--- src/rtl/display_mux_pkg.sv ---
// Shared constants for the multiplexed 7-segment driver.
// Provides the active-high segment LUT, off-level helpers and index sizing.
package display_pkg;

   // Active-high {g,f,e,d,c,b,a} patterns; entry n is SEG_LUT[n].
   localparam logic [15:0][6:0] SEG_LUT = {
      7'h71, 7'h79, 7'h5E, 7'h39, 7'h7C, 7'h77, 7'h6F, 7'h7F,
      7'h07, 7'h7D, 7'h6D, 7'h66, 7'h4F, 7'h5B, 7'h06, 7'h3F
   };

   function automatic logic [7:0] an_off(input bit active_low);
      return active_low ? 8'hFF : 8'h00;
   endfunction

   function automatic logic [6:0] seg_off(input bit active_low);
      return active_low ? 7'h7F : 7'h00;
   endfunction

   function automatic logic dp_off(input bit active_low);
      return active_low ? 1'b1 : 1'b0;
   endfunction

   // Counter widths never collapse to zero bits, even for a single digit.
   function automatic int idx_width(input int n);
      return (n > 1) ? $clog2(n) : 1;
   endfunction

endpackage

--- src/rtl/display_mux_hex7seg.sv ---
// Combinational hex nibble to active-high 7-segment pattern.
// Polarity is applied by the parent so this stays board-independent.
module hex7seg
   import display_pkg::*;
(
   input  logic [3:0] nibble,
   output logic [6:0] seg
);

   assign seg = SEG_LUT[nibble];

endmodule

--- src/rtl/display_mux.sv ---
// Time-multiplexed N-digit hex display driver with a double-buffered value,
// per-digit enable/decimal point and optional leading-zero blanking.
module display_mux
   import display_pkg::*;
#(
   parameter int N_DIGITS   = 8,
   parameter int SCAN_DIV   = 100_000,
   parameter bit ACTIVE_LOW = 1'b1
)(
   input  logic                    CLK100MHZ,
   input  logic                    CPU_RESETN,
   input  logic [4*N_DIGITS-1:0]   DATA,
   input  logic [N_DIGITS-1:0]     DIGIT_EN,
   input  logic [N_DIGITS-1:0]     DP,
   input  logic                    BLANK_LZ,
   input  logic                    LOAD,
   output logic [N_DIGITS-1:0]     AN,
   output logic [6:0]              SEG,
   output logic                    DP_OUT,
   output logic                    FRAME_DONE
);

   localparam int IW = idx_width(N_DIGITS);
   localparam int PW = idx_width(SCAN_DIV);
   localparam logic [7:0]          AN_OFF8 = an_off(ACTIVE_LOW);
   localparam logic [N_DIGITS-1:0] AN_OFF  = AN_OFF8[N_DIGITS-1:0];
   localparam logic [6:0]          SEG_OFF = seg_off(ACTIVE_LOW);
   localparam logic                DP_OFF  = dp_off(ACTIVE_LOW);

   logic [PW-1:0]           pcnt;
   logic [IW-1:0]           idx;
   logic                    tick, boundary, wrap_q;
   logic [4*N_DIGITS-1:0]   act_data, pend_data;
   logic [N_DIGITS-1:0]     act_en, act_dp, pend_en, pend_dp;
   logic                    pend_v;
   logic [N_DIGITS-1:0]     blank, an_hot;
   logic [3:0]              nib;
   logic [6:0]              seg_raw, seg_on;
   logic                    lit, dp_on;

   assign tick     = (pcnt == PW'(SCAN_DIV - 1));
   assign boundary = tick && (idx == IW'(N_DIGITS - 1));

   // Leading-zero scan from the most significant digit downwards.
   always_comb begin
      logic zero_above;
      zero_above = 1'b1;
      blank      = '0;
      for (int i = N_DIGITS - 1; i >= 0; i--) begin
         if (i > 0 && BLANK_LZ && act_data[4*i +: 4] == 4'h0 && zero_above)
            blank[i] = 1'b1;
         if (act_en[i] && act_data[4*i +: 4] != 4'h0)
            zero_above = 1'b0;
      end
   end

   assign nib = act_data[4*idx +: 4];

   hex7seg u_hex7seg (
      .nibble (nib),
      .seg    (seg_raw)
   );

   always_comb begin
      an_hot      = '0;
      lit         = act_en[idx] && !blank[idx];
      an_hot[idx] = lit;
      seg_on      = lit ? seg_raw : 7'h00;
      dp_on       = lit && act_dp[idx];
   end

   // LOAD is a single-cycle strobe with no back-pressure: every asserted cycle
   // is accepted; at the frame boundary it bypasses pending and lands in active.
   always_ff @(posedge CLK100MHZ) begin
      if (!CPU_RESETN) begin
         pcnt       <= '0;
         idx        <= '0;
         wrap_q     <= 1'b0;
         pend_v     <= 1'b0;
         act_data   <= '0;
         act_en     <= '0;
         act_dp     <= '0;
         pend_data  <= '0;
         pend_en    <= '0;
         pend_dp    <= '0;
         AN         <= AN_OFF;
         SEG        <= SEG_OFF;
         DP_OUT     <= DP_OFF;
         FRAME_DONE <= 1'b0;
      end else begin
         pcnt <= tick ? '0 : pcnt + 1'b1;
         if (tick)
            idx <= boundary ? '0 : idx + 1'b1;

         if (boundary && LOAD) begin
            act_data <= DATA;
            act_en   <= DIGIT_EN;
            act_dp   <= DP;
            pend_v   <= 1'b0;
         end else if (boundary && pend_v) begin
            act_data <= pend_data;
            act_en   <= pend_en;
            act_dp   <= pend_dp;
            pend_v   <= 1'b0;
         end else if (LOAD) begin
            pend_data <= DATA;
            pend_en   <= DIGIT_EN;
            pend_dp   <= DP;
            pend_v    <= 1'b1;
         end

         // Outputs trail idx by one edge; FRAME_DONE is delayed to match.
         wrap_q     <= boundary;
         FRAME_DONE <= wrap_q;
         AN         <= an_hot ^ AN_OFF;
         SEG        <= seg_on ^ SEG_OFF;
         DP_OUT     <= dp_on ^ DP_OFF;
      end
   end

endmodule

--- config.mk ---
export PLATFORM = asap7
export DESIGN_NAME = display_mux
export DESIGN_NICKNAME = d
export VERILOG_FILES = /design/src/rtl/display_mux_pkg.sv /design/src/rtl/display_mux_hex7seg.sv /design/src/rtl/display_mux.sv
export SDC_FILE = /design/constraint.sdc
export NUM_CORES = 1
export LEC_CHECK = 0
export BUFFER_PORTS_ARGS = -buffer_cell BUFx2_ASAP7_75t_R
export CORE_MARGIN = 1
export CORE_UTILIZATION = 50
export CORNER = WC
export DETAILED_ROUTE_END_ITERATION = 16
export GPL_TIMING_DRIVEN = 0
export PLACE_DENSITY = 0.71
export SLEW_MARGIN = 20
export SYNTH_ARGS = -nofsm -noshare
export SYNTH_HDL_FRONTEND = slang
export SYNTH_SLANG_ARGS = --single-unit
--- constraint.sdc ---
# times in ps, capacitances in fF
create_clock -name CLK100MHZ -period 610 [get_ports CLK100MHZ]
set_input_delay 61 -clock CLK100MHZ [delete_from_list [all_inputs] [get_ports CLK100MHZ]]
set_output_delay 61 -clock CLK100MHZ [all_outputs]
set_load 1 [all_outputs]
* Yosys cells after proc, flatten, opt, wreduce, memory -nomap -nowiden
Memory sizes are Yosys's and may differ from the RTL's.
Cells that the tools add are included.
** Cells by class
- $add $sub $neg :: 2
- Order comparisons :: 3
- Equal/unequal tests :: 2
- Shift operators :: 1
- Muxes and demuxes :: 30
- Bitwise operators :: 7
- Reductions and logical operators :: 43
** Operators by type and width (number)
- $mux W32 :: 2
- $mux W8 :: 4
- $shiftx A32 B6 Y4 :: 1
- $logic_not A4 Y1 :: 7
- $logic_and A1 B1 Y1 :: 25
- $reduce_bool A4 Y1 :: 6
- $add A17 B1 Y17 const B :: 1
- $eq A17 B17 Y1 const B :: 1
- $mux W1 :: 17
- $mux W7 :: 2
- $bmux W1 S3 :: 3
- $and A8 B8 Y8 :: 1
- $not A8 Y8 :: 1
- $not A7 Y7 :: 1
- $lt A4 B5 Y1 const B :: 1
- $lt A3 B4 Y1 const B :: 1
- $not A1 Y1 :: 4
- $add A3 B1 Y3 const B :: 1
- $demux W1 S3 :: 1
- $eq A3 B3 Y1 const B :: 1
- $ge A3 B1 Y1 const B :: 1
- $mux W3 :: 1
- $reduce_and A3 Y1 :: 1
- $reduce_or A3 Y1 :: 1
- other kinds (3) :: 3
** Word-level totals
- Register bits after elaboration :: 135
- Memory bits (read-only) :: 112
- Logic and storage cells :: 103
- Memories :: 1
** Memories
- (no name shown) :: depth 16, width 7, read ports 1, clocked after memory_dff 0, write ports 0, RTL line display_mux_hex7seg.sv:10 : assign seg = SEG_LUT[nibble];

* Longest topological paths before layout
- Depth in word-level cells :: 16
- Depth in mapped cells :: 11
- Depth with buffers taken out :: 6

* Cells and area by module
From an unflattened synthesis, not the netlist that was laid out.
** Second synthesis, totals
- Cells, all modules :: 827
- Area total of the unflattened synthesis :: 103.110 µm²
** By module, submodules not included
- display_mux :: instances 1, cells an instance 791, area each 99.581 µm², sequential area each 39.366 µm²
- hex7seg :: instances 1, cells an instance 36, area each 3.528 µm², sequential area each 0.000 µm²

* Worst setup path before layout
Ideal clock, no wire load.
- Path kind :: register to register
- Start point :: register pcnt[0]
- End point :: register pcnt[16]
- Setup time :: 27.7 ps
- Arrival time :: 513.6 ps
- Required time :: 582.3 ps
- Path slack :: 68.7 ps
- Stages on the path, launching flop included :: 7
- Buffers on the path :: 0
- Period minus slack after synthesis :: 541.3 ps
- Path through :: DFFHQNx1 OR5x2 OR5x2 OR5x1 OR4x1 XNOR2x1 AND2x4
** Between the ends
- Word-level cells in the longest chain between the ends :: 2
- Elaborated cells on any way between the ends :: 3
- Those cells by class :: add/sub: 1; eq/ne: 1; reduce/logical: 1
** RTL lines
- start: declaration :: RTL line display_mux.sv:30 : logic [PW-1:0] pcnt;
- start signal: assignment :: RTL line display_mux.sv:91 : pcnt <= tick ? '0 : pcnt + 1'b1;
- branches (longest 2 deep; another with $add A17 B1 Y17)
Several ways; the timed one is not identified.
A chain may end at the register's enable or synchronous reset.

* Worst setup path after layout
- Start point :: register idx[0]
- End point :: register pend_data[20]
** Between the ends
- Word-level cells in the longest chain between the ends :: 5
- Elaborated cells on any way between the ends :: 7
- Those cells by class :: eq/ne: 1; bitwise: 2; reduce/logical: 4
** RTL lines
- start: declaration :: RTL line display_mux.sv:31 : logic [IW-1:0] idx;
- start signal: assignment :: RTL line display_mux.sv:93 : idx <= boundary ? '0 : idx + 1'b1;
- $eq A3 B3 Y1 (*) :: RTL line display_mux.sv:42 : assign boundary = tick && (idx == IW'(N_DIGITS - 1));
- $logic_and A1 B1 Y1 (*) :: RTL line display_mux.sv:42
- $logic_and A1 B1 Y1, on equally long branches :: RTL line display_mux.sv:100, display_mux.sv:95
- $not A1 Y1 (no line)
- $reduce_and A3 Y1 (no line) (*)
- end signal: assignment :: RTL line display_mux.sv:83 : pend_data <= '0;
- end signal: assignment :: RTL line display_mux.sv:106 : pend_data <= DATA;
- end: declaration :: RTL line display_mux.sv:33 : logic [4*N_DIGITS-1:0] act_data, pend_data;
Every way passes the cells marked *; elsewhere a longest branch is shown, timed or not.

==> impl_metrics.json <==
{
  "status": "completed",
  "worst-path-max-fanout": 10,
  "dpl.hpwl_um": 1430,
  "clockBufferDepth": 2,
  "holdWs_ps": 16.9,
  "worstMarginPinSlew_ps": 111,
  "ys_seq_elements": 135,
  "vias": 7156,
  "grt_setup_unrepaired": "no",
  "routabilityCongestion": 0.581,
  "hold_buffers": 0,
  "p_leak_nw": 1540,
  "port_buffers": 68,
  "grt_most_used_layer": "M2",
  "drt_iter0_markers": 187,
  "drive_gt1_share_pct": 45.1,
  "start_util_pct": 51.3,
  "fin_setup_tns_ps": 0,
  "wl_um": 1950,
  "drv_slew": 0,
  "synth_area_per_cell_um2": 0.120,
  "crit_arrival_ps": 696,
  "finalHoldViolCount": 0,
  "clock.fmax_mhz": 1680,
  "ioPinCount": 69,
  "seq_area_frac_synth_pct": 38.3,
  "viasPerCell": 6.71,
  "htree_levels": 4,
  "required_ps": 711,
  "num_rows": 52,
  "async_flop_share_pct": 0,
  "setup_viol": 0,
  "path_class": "reg -> reg",
  "cts_tree": "done",
  "antenna_left": 0,
  "grt_pass1_wl_um": 3100,
  "syn_nets": 911,
  "grtUsagem4_pct": 3.16,
  "yosysUniqueCellTypes": 36,
  "drtPass1Iterations": 4,
  "grt_util_m3_pct": 17.4,
  "finalCriticalPeriod_ps": 595,
  "min_path_type": "in -> reg",
  "die_h_um": 16.3,
  "dieArea_um2": 267,
  "drc": 0,
  "fill_cells": 1149,
  "final_cells": 1067,
  "syn-cell-area_um2": 103,
  "syn_inst": 859,
  "slew_headroom_pct": 65.3,
  "yosys_warnings": 1,
  "skew_ps": 8.34,
  "grt_use_total_pct": 9.03,
  "root_buffer": "BUFx4",
  "cts_buffers": 17,
  "synthFlopType": "DFFHQNx1",
  "antenna_cells": 0,
  "cts.sinks": 135,
  "peakVddDrop_v": 0.00201,
  "setup.worst_path.start_class": "register",
  "avgRoutedWirePerCell_um": 1.83,
  "dieWidth_um": 16.3,
  "m2_usage_pct": 21.3,
  "area_growth_pct": 13.4,
  "worstSkewPairLatency_ps": 123,
  "clk_pin_slew_ps": 22,
  "grt_max_degree": 17,
  "fin_nets": 1002,
  "end_kind": "register",
  "placed_cells": 1031,
  "period_share_pct": 97.6,
  "power.density_nw_per_um2": 4080,
  "fp.coreArea_um2": 200,
  "grt_overflow_total": 0,
  "grt_pass1_vias": 6571,
  "drv_cap": 0
}
[Yosys cell counts, types with 3 or more instances]
| cell type | n | area share, % |
|---|---|---|
| AND3x1 | 20 | 1.7 |
| BUFx2 | 123 | 8.7 |
| OR5x1 | 3 | 0.34 |
| XNOR2x2 | 4 | 0.62 |
| NAND2x1 | 110 | 9.4 |
| BUFx4f | 5 | 0.57 |
| OR2x2 | 4 | 0.34 |
| DFFHQNx1 | 135 | 38 |
| OA211x2 | 96 | 11 |
| AND2x2 | 29 | 2.5 |
| NOR2x1 | 8 | 0.68 |
| OAI21x1 | 8 | 0.91 |
| AO22x1 | 34 | 4.3 |
| OR3x1 | 23 | 2.0 |
| OA21x2 | 44 | 4.4 |
| AND4x1 | 17 | 1.7 |
| OA22x2 | 8 | 1.1 |
| BUFx3 | 6 | 0.51 |
| OR4x1 | 9 | 0.89 |
| AO21x1 | 20 | 1.7 |
| INVx1 | 133 | 5.7 |
[critical path, cell delays in order (launching register included)]
cell	delay, ps
DFFHQNx1	74
BUFx2	52
NOR2x1	52
AND2x2	46
AND5x1	65
BUFx4f	45
OR2x2	39
BUFx4f	37
BUFx6f	42
BUFx3	45
OA211x2	44
BUFx2	26
[final timing paths]
kind | slack (ps) | cells past startpoint | end | start
setup / recovery | 15 | 11 | pend_data[20]$_SDFFE_PN0P_ | idx[0]$_SDFFE_PN0P_
hold / removal | 17 | 3 | pend_data[4]$_SDFFE_PN0P_ | DATA[4]
setup reg to reg | 15 | 11 | pend_data[20]$_SDFFE_PN0P_ | idx[0]$_SDFFE_PN0P_
hold reg to reg | 69 | 1 | FRAME_DONE$_SDFF_PN0_ | wrap_q$_SDFF_PN0_
[cell type report]
type | instances | area (um^2) | area share, %
Buffer | 135 | 10.2 | 8.80
Clock buffer | 24 | 4.74 | 4.07
Clock inverter | 8 | 0.685 | 0.588
Inverter | 133 | 5.83 | 5.01
Multi-Input combinational cell | 456 | 47.3 | 40.6
Sequential cell | 135 | 39.4 | 33.8
Tap cell | 104 | 3.03 | 2.60
Timing Repair Buffer | 72 | 5.25 | 4.51
[sequential cells by signal, summed over array words and instances, names as in the netlist]
name,count
pend_dp,8
act_en,8
SEG,7
pcnt,17
pend_v,1
FRAME_DONE,1
idx,3
act_dp,8
pend_data,32
pend_en,8
wrap_q,1
DP_OUT,1
act_data,32
AN,8
[power breakdown]
part / switching, W / total, W / internal (W)
Sequential: 0.00000371 / 0.000216 / 0.000212
Combinational: 0.0000191 / 0.0000447 / 0.0000246
Clock: 0.0000838 / 0.000214 / 0.000131
Total: 0.000107 / 0.000476 / 0.000367
[placed cells by master, fill, tap and decap left out, types with 3 or more instances in the layout]
cell type  netlist  routed
AND2x2          29      29
AND3x1          20      20
AO21x1          20      20
OAI21x1          8       8
OA22x2           8       8
XNOR2x2          4       4
INVx3            0       5
OR5x1            3       3
BUFx4f           5       9
NAND2x1        110     110
BUFx3            6       5
BUFx10           0      16
OA21x2          44      44
OR4x1            9       9
AO22x1          34      34
INVx1          133     132
AND4x1          17      17
DFFHQNx1       135     135
BUFx2          123     197
NOR2x1           8       8
OR3x1           23      23
OR2x2            4       4
OA211x2         96      96
[metrics by stage]
| step | area, um^2 | utilization (%) | total power [W] | setup slack [ps] |
|---|---|---|---|---|
| after global placement | 111 | 55.3 | 0.000267 | 5.99 |
| after global routing | 116 | 58.2 | 0.000488 | 1.95 |
| after CTS | 116 | 58.0 | 0.000478 | 3.70 |
| after floorplan | 103 | - | 0.000257 | 68.7 |
| final | 116 | 58.2 | 0.000476 | 14.8 |
| after detailed placement | 111 | 55.3 | 0.000267 | 9.65 |
[routing by layer]
metal	share of wire, %	routed length [um]
M2	41	801
M3	48	939
M4	8.1	158
M5	2.6	50
M6	0	0
M7	0	0
[cell families (layout without fill, tap and decap cells)]
family                 count (synthesis)  in the layout  share of synthesized area, %
XOR/XNOR                               7              7                          1.11
AND/OR/NAND/NOR                      232            232                          20.5
AO/OA/AOI/OAI                        217            217                          24.4
buffers and inverters                268            372                          15.6
flip-flops                           135            135                          38.3
[repair_timing]
| item | in CTS | in global routing |
|---|---|---|
| setup buffers | 0 | 4 |
| resized for setup | 0 | 2 |
| hold endpoints to repair | 0 | 0 |
| setup endpoints to repair | 0 | 40 |
(Power assumes the default switching activity.)
